## src/rtl/pcs_scrambler.sv

```systemverilog
// 10GBASE-R 64b/66b transmit scrambler (x^58 + x^39 + 1) with a 2-entry skid buffer.
// Optional header check enabled by defining SCRAMBLER_HDR_CHECK_EN.
module pcs_scrambler #(
    parameter int unsigned DATA_WIDTH = 32,
    parameter int unsigned HDR_WIDTH  = 2
) (
    input  logic                  i_clk,
    input  logic                  i_reset,
    input  logic                  i_encoded_data_valid,
    input  logic [DATA_WIDTH-1:0] i_encoded_data,
    input  logic [HDR_WIDTH-1:0]  i_sync_hdr,
    output logic                  o_scrambler_trdy,
    input  logic                  i_gearbox_trdy,
    output logic                  o_scrambled_data_valid,
    output logic [DATA_WIDTH-1:0] o_scrambled_data,
    output logic [HDR_WIDTH-1:0]  o_sync_hdr,
    output logic                  o_block_start,
    output logic                  o_hdr_err
);

    localparam int unsigned LFSR_W = 58;
    localparam int unsigned TAP_A  = 38;
    localparam int unsigned TAP_B  = 57;

    logic [LFSR_W-1:0]     lfsr_q;
    logic [LFSR_W-1:0]     lfsr_nxt_c;
    logic [DATA_WIDTH-1:0] scr_c;
    logic                  phase_q;
    logic [HDR_WIDTH-1:0]  hdr_q;
    logic                  trdy_q;

    logic                  out_valid_q;
    logic [DATA_WIDTH-1:0] out_data_q;
    logic [HDR_WIDTH-1:0]  out_hdr_q;
    logic                  out_start_q;

    logic                  skid_valid_q;
    logic [DATA_WIDTH-1:0] skid_data_q;
    logic [HDR_WIDTH-1:0]  skid_hdr_q;
    logic                  skid_start_q;

    logic                  accept_c;
    logic                  xfer_c;
    logic                  out_free_c;
    logic                  load_out_skid_c;
    logic                  load_out_new_c;
    logic                  load_skid_c;
    logic                  out_valid_d_c;
    logic                  skid_valid_d_c;
    logic [HDR_WIDTH-1:0]  beat_hdr_c;
    logic                  beat_start_c;

    // Bit-serial scrambler unrolled across the beat, bit 0 first.
    always_comb begin : scramble
        logic [LFSR_W-1:0] s;
        s     = lfsr_q;
        scr_c = '0;
        for (int i = 0; i < int'(DATA_WIDTH); i++) begin
            scr_c[i] = i_encoded_data[i] ^ s[TAP_A] ^ s[TAP_B];
            s        = {s[LFSR_W-2:0], scr_c[i]};
        end
        lfsr_nxt_c = s;
    end

    assign accept_c     = i_encoded_data_valid && trdy_q;
    assign xfer_c       = out_valid_q && i_gearbox_trdy;
    assign beat_hdr_c   = phase_q ? hdr_q : i_sync_hdr;
    assign beat_start_c = !phase_q;

    // Skid steering: the output register always holds the oldest beat.
    always_comb begin
        out_free_c      = !out_valid_q || xfer_c;
        load_out_skid_c = out_free_c && skid_valid_q;
        load_out_new_c  = out_free_c && !skid_valid_q && accept_c;
        load_skid_c     = accept_c && !load_out_new_c;
        out_valid_d_c   = load_out_skid_c || load_out_new_c || (out_valid_q && !xfer_c);
        skid_valid_d_c  = load_skid_c || (skid_valid_q && !load_out_skid_c);
    end

    always_ff @(posedge i_clk or posedge i_reset) begin
        if (i_reset) begin
            lfsr_q  <= '1;
            phase_q <= 1'b0;
            hdr_q   <= '0;
        end else if (accept_c) begin
            lfsr_q  <= lfsr_nxt_c;
            phase_q <= !phase_q;
            if (!phase_q) begin
                hdr_q <= i_sync_hdr;
            end
        end
    end

    always_ff @(posedge i_clk or posedge i_reset) begin
        if (i_reset) begin
            trdy_q       <= 1'b0;
            out_valid_q  <= 1'b0;
            out_data_q   <= '0;
            out_hdr_q    <= '0;
            out_start_q  <= 1'b0;
            skid_valid_q <= 1'b0;
            skid_data_q  <= '0;
            skid_hdr_q   <= '0;
            skid_start_q <= 1'b0;
        end else begin
            trdy_q       <= !skid_valid_d_c;
            out_valid_q  <= out_valid_d_c;
            skid_valid_q <= skid_valid_d_c;
            if (load_out_skid_c) begin
                out_data_q  <= skid_data_q;
                out_hdr_q   <= skid_hdr_q;
                out_start_q <= skid_start_q;
            end else if (load_out_new_c) begin
                out_data_q  <= scr_c;
                out_hdr_q   <= beat_hdr_c;
                out_start_q <= beat_start_c;
            end
            if (load_skid_c) begin
                skid_data_q  <= scr_c;
                skid_hdr_q   <= beat_hdr_c;
                skid_start_q <= beat_start_c;
            end
        end
    end

`ifdef SCRAMBLER_HDR_CHECK_EN
    logic beat_err_c;
    logic out_err_q;
    logic skid_err_q;

    // 00/11 are not legal 64b/66b sync headers; flag travels with the first beat.
    assign beat_err_c = !phase_q && ((i_sync_hdr == '0) || (i_sync_hdr == '1));

    always_ff @(posedge i_clk or posedge i_reset) begin
        if (i_reset) begin
            out_err_q  <= 1'b0;
            skid_err_q <= 1'b0;
        end else begin
            if (load_out_skid_c) begin
                out_err_q <= skid_err_q;
            end else if (load_out_new_c) begin
                out_err_q <= beat_err_c;
            end
            if (load_skid_c) begin
                skid_err_q <= beat_err_c;
            end
        end
    end

    assign o_hdr_err = out_err_q;
`else
    assign o_hdr_err = 1'b0;
`endif

    assign o_scrambler_trdy       = trdy_q;
    assign o_scrambled_data_valid = out_valid_q;
    assign o_scrambled_data       = out_data_q;
    assign o_sync_hdr             = out_hdr_q;
    assign o_block_start          = out_start_q;

endmodule

```

## config.mk

```make
export PLATFORM = ihp-sg13g2
export DESIGN_NAME = pcs_scrambler
export DESIGN_NICKNAME = d
export VERILOG_FILES = /design/src/rtl/pcs_scrambler.sv
export SDC_FILE = /design/constraint.sdc
export NUM_CORES = 1
export LEC_CHECK = 0
export BUFFER_PORTS_ARGS = -buffer_cell sg13g2_buf_4
export CORE_MARGIN = 20
export CORE_UTILIZATION = 50
export CTS_CLUSTER_SIZE = 6
export DETAILED_ROUTE_END_ITERATION = 12
export PLACE_DENSITY = 0.72
export SLEW_MARGIN = 30
export SYNTH_ARGS = -nofsm -noshare
export SYNTH_HDL_FRONTEND = slang
export SYNTH_SLANG_ARGS = --single-unit
```

## constraint.sdc

```tcl
create_clock -name i_clk -period 3.9 [get_ports i_clk]
set_clock_uncertainty 0.1 [all_clocks]
set_input_delay 0.78 -clock i_clk [delete_from_list [all_inputs] [get_ports i_clk]]
set_output_delay 0.78 -clock i_clk [all_outputs]
set_load 0.01 [all_outputs]
```

==> results_dict.tcl, run 1 <==
set metrics [dict create \
    status "finished with violations" \
    violations "fanout limit" \
    num-fill-cells 1066 \
    path_max_fanout 8 \
    slew_violations 0 \
    synth_seq_area_share 0.572 \
    min_path_type "reg2reg" \
    dieArea_sq_mm 0.0367 \
    slowest_delay_ns 0.27 \
    io_buffers 74 \
    via_count 4353 \
    syn_to_final_growth_pct 22.3 \
    clock_sinks 134 \
    die_w_um 191 \
    start_util 0.515 \
    post-route-min-period_ns 1.86 \
    drv_fanout 1 \
    synth_top_cell_by_area "dfrbpq_1" \
    wl_per_cell_um 30.0 \
    pin_count 76 \
    track_usage 0.0791 \
    yosys_warnings 1 \
    syn_area_sq_mm 0.0115 \
    ctsHoldBuffers 0 \
    syn-mean-instance-area_sq_um 21.2 \
    vdd_drop_max_uv 2830 \
    cts_max_path_buffers 3 \
    end_kind "flop" \
    cts_buffers 49 \
    maxCapViolations 0 \
    regArea_sq_mm 0.00656 \
    rsz0062_at_grt "false" \
    critical_path_required_ns 4.04 \
    clkTransAtPathRegs_ns 0.02 \
    diodes 0 \
    via_per_inst 6.23 \
    pre_cts_ws_ns 1.66 \
    p_leak_nw 635 \
    rrSetupSlack_ns 2.29 \
    ant_nets 0 \
    fmax_mhz 536 \
    tap-cell-count 0 \
    antenna_found_initial 0 \
    grt_max_degree 17 \
    hold_viol 0 \
    drt_iter0_markers 152 \
    fin_crit_sh 0.478 \
    setup_viol 0 \
    drc 0 \
    cp_top_family "buffers and inverters" \
    wl_mm 21.0 \
    root_buffer "buf_8" \
    startpoint "i_encoded_data_valid" \
    cts_tree "built" \
    worst_path_most_repeated_cell "buf_1" \
    tns_ns 0 \
    synthCells 542 \
    grt_pass1_wl_mm 33.0 \
    worstPathCellList "buf_4 -> and2_1 -> buf_1 -> buf_1 -> buf_1 -> mux2_1" \
    cp.arrival_ns 2.01 \
    ys_top_cells_by_area "dfrbpq_1 (57%), mux2_1 (8.4%), xnor2_1 (7.1%), nor2_1 (5.9%), nor4_2 (3.8%)" \
    detailedPlacementHpwl_mm 16.1 \
    worstSkewPairLatency_ns 0.36 \
    min_from "lfsr_q[5]" \
    r2r_start "o_scrambler_trdy" \
    p_per_area_mw_per_mm2 475 \
    multi_input_area_sq_mm 0.00436 \
    gr-total-overflow 0 \
    path_class "in2reg" \
    htreeDepth 5 \
    cts_setup_buffers 0 \
    place_area_sq_mm 0.0125 \
    drive_above_1_share 0.232 \
    final_cell_mix "dfrbpq_1 (134), nor2_1 (93), buf_4 (74)" \
    drtPass1Iterations 4 \
    num-nets-final 733 \
    gp_congestion 0.501 \
    critPathLaunchType "primary input" \
    crit_slowest_cell "buf_1" \
    die_h_um 191 \
    ys_ff_latch 134 \
    final_common_cell "dfrbpq_1" \
    worst_pin_slew_ns 0.356 \
    final_area_sq_mm 0.0140 \
    path_buf_inv 4 \
    setup_ws_ns 2.04 \
    synth.net_count 580 \
    synth_top_area_frac 0.572 \
    rows 39 \
    post_cts_resized 0 \
    synth.distinct_cells 27 \
    first_global_vias 4790 \
    core_sq_mm 0.0223 \
    max_slew_margin 0.858 \
]
-- sequential cells by signal (all words and copies together) (netlist names) --
register and count:
hdr_q 2, lfsr_q 58, o_block_start 1, o_scrambled_data 32, o_scrambled_data_valid 1, o_scrambler_trdy 1, o_sync_hdr 2, phase_q 1
skid_data_q 32, skid_hdr_q 2, skid_start_q 1, skid_valid_q 1
-- synth_stat cells, drive strengths merged --
cell,n
a21o,2
xor2,9
nor2,93
nand3,3
o21ai,38
tielo,1
and2,3
nand2b,1
dfrbpq,134
mux2,60
nor3,23
a22oi,3
a21oi,4
inv,5
a221oi,10
nor2b,1
xnor2,56
buf,35
nor4,22
nand2,39
-- worst min-delay path, cell delays in order (launching register included) --
cell and delay [ns]:
dfrbpq_1 0.17, nand2_1 0.04, o21ai_1 0.04
-- through the flow --
step / utilization / power (mW) / hold WS, ns / std cells
floorplan: - / 4.38 / 0.163 / 542
global placement: 0.561 / 4.91 / 0.174 / 644
detailed placement: 0.561 / 4.96 / 0.177 / 644
CTS: 0.630 / 6.70 / 0.184 / 699
global route: 0.630 / 6.98 / 0.199 / 699
finish: 0.630 / 6.67 / 0.183 / 699
-- power by group --
part	total (mW)	switching (mW)	internal, mW
Clock	1.72	0.501	1.22
Sequential	3.17	0.330	2.84
Combinational	1.78	0.890	0.894
Total	6.67	1.72	4.95
-- per-layer routing --
layer	global-route usage	wire length, um
Metal2	0.204	11600
Metal3	0.122	9070
Metal4	0.000246	276
Metal5	0	0
-- layout make-up --
| cell class | instances | share of cell area |
|---|---|---|
| sequential | 134 | 0.468 |
| clock buffer | 49 | 0.107 |
| inverter | 5 | 0.00194 |
| multi-input combinational | 367 | 0.311 |
| tie | 1 | 0.000517 |
| timing repair buffer | 137 | 0.109 |
| clock inverter | 6 | 0.00233 |
-- cell families after synthesis --
family | Yosys count | synth area share
AO/OA/AOI/OAI | 57 | 0.0509
XOR/XNOR | 65 | 0.0822
buffers and inverters | 40 | 0.0471
flip-flops | 134 | 0.572
multiplexers | 60 | 0.0960
other | 1 | 0.000633
AND/OR/NAND/NOR | 185 | 0.151
-- path summary, 6_finish.rpt --
check	to	cells after the start
min in group asynchronous	lfsr_q[19]	2
setup reg to reg	lfsr_q[38]	5
setup / recovery	lfsr_q[38]	6
max in group asynchronous	o_scrambled_data[7]	6
hold reg to reg	lfsr_q[5]	2
hold / removal	lfsr_q[5]	2
Note: power is estimated with default switching activity, not from simulation.
==> inputs of run 2 (changes only) <==
--- a/config.mk
+++ b/config.mk
@@ -10,7 +10,7 @@
 export CORE_UTILIZATION = 50
 export CTS_CLUSTER_SIZE = 6
 export DETAILED_ROUTE_END_ITERATION = 12
-export PLACE_DENSITY = 0.72
+export PLACE_DENSITY = 0.75
 export SLEW_MARGIN = 30
 export SYNTH_ARGS = -nofsm -noshare
 export SYNTH_HDL_FRONTEND = slang
==> constraint.sdc (replaced) <==
create_clock -name i_clk -period 1.7 [get_ports i_clk]
set_clock_uncertainty 0.1 [all_clocks]
set_input_delay 0.34 -clock i_clk [delete_from_list [all_inputs] [get_ports i_clk]]
set_output_delay 0.34 -clock i_clk [all_outputs]
set_load 0.01 [all_outputs]
==> run 2 against run 1 <==
The run still ends with fanout limit unresolved; register-to-register slack got worse by 1.9 ns; combinational power rose by 140%; design area rose by 0.70%; wire length rose by 4.7%; critical path type is now reg2reg; critical endpoint is now o_scrambled_data[29].
==> results_dict.tcl, run 2 (synthesized netlist as in run 1, its figures left out) <==
set metrics [dict create \
    drtPass1Iterations 4 \
    r2r_start "o_scrambled_data_valid" \
    rrSetupSlack_ns 0.35 \
    slew_violations 0 \
    wl_per_cell_um 31.1 \
    drc 0 \
    drive_above_1_share 0.244 \
    num-fill-cells 1053 \
    clock_sinks 134 \
    maxCapViolations 0 \
    start_util 0.515 \
    grt_pass1_wl_mm 33.9 \
    rsz0062_at_grt "false" \
    tns_ns 0 \
    p_per_area_mw_per_mm2 1090 \
    htreeDepth 5 \
    status "finished with violations" \
    root_buffer "buf_8" \
    final_common_cell "dfrbpq_1" \
    p_leak_nw 630 \
    via_count 4440 \
    reg2reg_depth 5 \
    syn_to_final_growth_pct 23.1 \
    cts_setup_buffers 0 \
    grt_max_degree 17 \
    r2r_end "o_scrambled_data[29]" \
    cts_tree "built" \
    utilization 0.634 \
    die_w_um 191 \
    min_from "i_sync_hdr[0]" \
    antenna_found_initial 0 \
    track_usage 0.0820 \
    cts_max_path_buffers 3 \
    ctsHoldBuffers 0 \
    cts_buffers 49 \
    path_class "reg2reg" \
    pre_cts_ws_ns 0.175 \
    dieArea_sq_mm 0.0367 \
    vdd_drop_max_uv 10500 \
    pin_count 76 \
    rows 39 \
    drv_fanout 1 \
    drt_iter0_markers 210 \
    regArea_sq_mm 0.00656 \
    end_kind "flop" \
    setup_ws_ns 0.355 \
    max_slew_margin 0.852 \
    worst_pin_slew_ns 0.370 \
    setup_viol 0 \
    place_area_sq_mm 0.0126 \
    detailedPlacementHpwl_mm 16.4 \
    final_cell_mix "dfrbpq_1 (134), nor2_1 (93), buf_4 (76)" \
    critical_path_required_ns 1.79 \
    io_buffers 74 \
    min_path_type "in2reg" \
    first_global_vias 4768 \
    fin_crit_sh 0.791 \
    holdPathStages 2 \
    violations "fanout limit" \
    min_to "hdr_q[0]" \
    die_h_um 191 \
    via_per_inst 6.29 \
    path_max_fanout 8 \
    hold_viol 0 \
    multi_input_area_sq_mm 0.00436 \
    worstSkewPairLatency_ns 0.36 \
    post_cts_resized 0 \
    num-nets-final 740 \
    diodes 0 \
    cp.arrival_ns 1.44 \
    ant_nets 0 \
    whs_ns 0.0851 \
    largest_reg_flops 58 \
    gr-total-overflow 0 \
    core_sq_mm 0.0223 \
    tap-cell-count 0 \
    final_area_sq_mm 0.0141 \
    post-route-min-period_ns 1.35 \
    fmax_mhz 743 \
    wl_mm 22.0 \
    gp_congestion 0.503 \
    critPathLaunchType "flop" \
    clkTransAtPathRegs_ns 0.03 \
    top_register "lfsr_q" \
]
[run 2: report_power, final]
part | internal, mW | total [mW] | switching, mW
registers | 6.50 | 7.28 | 0.773
logic | 2.09 | 4.19 | 2.10
clock network | 2.79 | 3.96 | 1.17
total | 11.4 | 15.4 | 4.04
[run 2: per-layer routing]
metal	wire (um)	global-route usage	vias to the layer above
Metal2	12000	0.210	2080
Metal5	0	0	-
Metal4	525	0.00504	0
Metal3	9450	0.124	71
Metal1	-	-	2289
[run 2: metrics by stage]
| step | instances | total power, mW |
|---|---|---|
| finish | 706 | 15.4 |
| global route | 706 | 16.1 |
| CTS | 706 | 15.5 |
| detailed placement | 651 | 11.5 |
| global placement | 651 | 11.3 |
| floorplan | 542 | 10.0 |
[run 2: worst max-delay path by stage]
stage / start / cells after the start / end
2_1_floorplan: i_reset / 1 / hdr_q[0]
3_3_place_gp: i_gearbox_trdy / 6 / o_scrambled_data[23]
3_5_place_dp: i_gearbox_trdy / 6 / o_scrambled_data[24]
4_1_cts: o_scrambled_data_valid / 5 / o_scrambled_data[29]
5_1_grt: o_scrambled_data_valid / 5 / o_scrambled_data[29]
6_report: o_scrambled_data_valid / 5 / o_scrambled_data[29]
[run 2: critical path: stages (launching register included)]
cell and delay [ns]:
dfrbpq_1 0.20, nand2b_1 0.17, nand3_1 0.23, buf_1 0.21
nor2_1 0.07, nor4_1 0.19
[run 2: area by class of cell]
cell class	instances	share of cell area
flip-flops and latches	134	0.465
tie cells	1	0.000514
clock buffers	49	0.106
repair buffers	144	0.115
clock inverters	6	0.00231
multi-input cells	367	0.309
inverters	5	0.00231
==> inputs of run 3 (changes only) <==
--- a/config.mk
+++ b/config.mk
@@ -5,12 +5,13 @@
 export SDC_FILE = /design/constraint.sdc
 export NUM_CORES = 1
 export LEC_CHECK = 0
+export ABC_AREA = 1
 export BUFFER_PORTS_ARGS = -buffer_cell sg13g2_buf_4
 export CORE_MARGIN = 20
 export CORE_UTILIZATION = 50
 export CTS_CLUSTER_SIZE = 6
 export DETAILED_ROUTE_END_ITERATION = 12
-export PLACE_DENSITY = 0.75
+export PLACE_DENSITY = 0.71
 export SLEW_MARGIN = 30
 export SYNTH_ARGS = -nofsm -noshare
 export SYNTH_HDL_FRONTEND = slang
==> constraint.sdc (replaced) <==
create_clock -name i_clk -period 1.4 [get_ports i_clk]
set_clock_uncertainty 0.1 [all_clocks]
set_input_delay 0.28 -clock i_clk [delete_from_list [all_inputs] [get_ports i_clk]]
set_output_delay 0.28 -clock i_clk [all_outputs]
set_load 0.01 [all_outputs]
==> run 3 against run 2 <==
The run still ends with fanout limit unresolved; critical path depth up 2; clock power up 22%; global-route usage up 0.45 points; cell count up 48%; critical path type unchanged; largest power group unchanged.
==> results_dict.tcl, run 3 <==
set metrics [dict create \
    status "finished with violations" \
    violations "fanout limit" \
    die_w_um 197 \
    post_cts_resized 0 \
    tap-cell-count 0 \
    htreeDepth 5 \
    whs_ns 0.0898 \
    wl_metal3_mm 11.6 \
    clock_sinks 134 \
    reg2reg_depth 7 \
    synth.distinct_cells 21 \
    synth_seq_area_share 0.533 \
    core_sq_mm 0.0237 \
    first_global_vias 6144 \
    cts_tree "built" \
    p_per_area_mw_per_mm2 1180 \
    rows 40 \
    top_layer "Metal4" \
    maxCapViolations 0 \
    worstSkewPairLatency_ns 0.38 \
    min_path_type "in2reg" \
    end_kind "flop" \
    clkTransAtPathRegs_ns 0.03 \
    synth_top_area_frac 0.533 \
    top_register "lfsr_q" \
    grt_max_degree 17 \
    final_cell_mix "nand2_1 (280), dfrbpq_1 (134), nor2_1 (110)" \
    path_class "reg2reg" \
    path_max_fanout 8 \
    ys_top_cells_by_area "dfrbpq_1 (53%), nand2_1 (16%), nor2_1 (6.5%), inv_1 (4.3%), a21oi_1 (4.0%)" \
    r2r_end "o_scrambled_data[29]" \
    tns_ns 0 \
    r2r_start "skid_valid_q" \
    critPathLaunchType "flop" \
    num-nets-final 1077 \
    rsz0062_at_grt "false" \
    ctsHoldBuffers 0 \
    cp.arrival_ns 1.38 \
    antenna_found_initial 0 \
    drtPass1Iterations 5 \
    drt_iter0_markers 225 \
    synthCells 860 \
    post-route-min-period_ns 1.22 \
    syn-mean-instance-area_sq_um 14.3 \
    die_h_um 197 \
    min_from "i_encoded_data[19]" \
    hold_viol 0 \
    synth_common_cells "nand2_1 (280), dfrbpq_1 (134), nor2_1 (110), inv_1 (97), a21oi_1 (54)" \
    syn_area_sq_mm 0.0123 \
    rrSetupSlack_ns 0.18 \
    worst_pin_slew_ns 0.251 \
    gp_congestion 0.494 \
    wl_mm 24.5 \
    track_usage 0.0865 \
    metal4_length_um 593 \
    detailedPlacementHpwl_mm 19.0 \
    ys.flop_type "dfrbpq_1" \
    root_buffer "buf_8" \
    wl_per_cell_um 23.5 \
    cts_setup_buffers 0 \
    slew_violations 0 \
    drc 0 \
    critical_path_required_ns 1.56 \
    startpoint "skid_valid_q" \
    pin_count 76 \
    num-fill-cells 1189 \
    grt_pass1_wl_mm 38.8 \
    cts_max_path_buffers 3 \
    final_common_cell "nand2_1" \
    max_slew_margin 0.900 \
    pre_cts_ws_ns 0.0995 \
    setup_viol 0 \
    dieArea_sq_mm 0.0388 \
    fmax_mhz 823 \
    vdd_drop_max_uv 16900 \
    synth_top_cell_by_area "dfrbpq_1" \
    via_per_inst 5.53 \
    gr-total-overflow 0 \
    crit_path_end "o_scrambled_data[29]" \
    cts_buffers 49 \
    diodes 0 \
    io_buffers 74 \
    largest_reg_flops 58 \
    ys_ff_latch 134 \
    drv_fanout 1 \
    drive_above_1_share 0.164 \
    yosys.cell_count.top_type "nand2_1" \
    p_leak_nw 631 \
    start_util 0.521 \
    setup_ws_ns 0.185 \
    via_count 5763 \
    wl_metal2_mm 12.3 \
    ant_nets 0 \
    fin_crit_sh 0.868 \
    synth.net_count 898 \
    yosys_warnings 1 \
    syn_to_final_growth_pct 25.3 \
]
-- run 3: how the worst min path moves through the flow --
stage | end | slack [ns] | cells past startpoint
after floorplan | hdr_q[0] | 0.17 | 2
after global placement | hdr_q[0] | 0.18 | 2
after CTS | phase_q | 0.01 | 2
final | lfsr_q[12] | 0.09 | 4
after global routing | lfsr_q[12] | 0.05 | 4
after detailed placement | hdr_q[1] | 0.18 | 2
-- run 3: report_power, final --
group | switching (mW) | internal [mW]
Sequential | 0.782 | 7.63
Combinational | 2.83 | 2.11
Clock | 1.43 | 3.40
-- run 3: final cells by class --
class / instances / area [sq um] / share of cell area
Sequential cell: 134 / 6560 / 0.425
Multi-Input combinational cell: 587 / 4790 / 0.310
Timing Repair Buffer: 165 / 1970 / 0.128
Clock buffer: 49 / 1500 / 0.0974
Inverter: 101 / 566 / 0.0367
Clock inverter: 6 / 32.7 / 0.00212
Tie cell: 1 / 7.26 / 0.000470
-- run 3: worst max-delay path, stage by stage (launching register included) --
cell,delay [ns]
dfrbpq_1,0.19
inv_2,0.11
buf_1,0.12
buf_1,0.18
nor2_1,0.10
nor2_1,0.11
nand2_1,0.14
nand2_1,0.05
-- run 3: logic make-up (layout without fill, tap and decap cells) --
| family | count (synthesis) | in the layout | synth area share |
|---|---|---|---|
| compound gates | 103 | 103 | 0.0763 |
| xor+xnor | 27 | 27 | 0.0318 |
| flops | 134 | 134 | 0.533 |
| buf+inv | 138 | 321 | 0.0775 |
| other cells | 1 | 1 | 0.000589 |
| simple gates | 457 | 457 | 0.281 |
-- run 3: per-layer routing --
layer   global-route usage  up-vias
Metal1                   -     3121
Metal3               0.152       80
Metal2               0.197     2562
Metal4             0.00148        0
Metal5                   0        -
-- run 3: stage by stage --
stage / power (mW) / instances / utilization / instance area (sq um)
after floorplan: 11.4 / 860 / - / 12300
final: 18.2 / 1043 / 0.653 / 15400
after global placement: 13.2 / 984 / 0.585 / 13800
after global routing: 19.2 / 1043 / 0.653 / 15400
after detailed placement: 13.3 / 984 / 0.585 / 13800
after CTS: 18.2 / 1039 / 0.650 / 15400
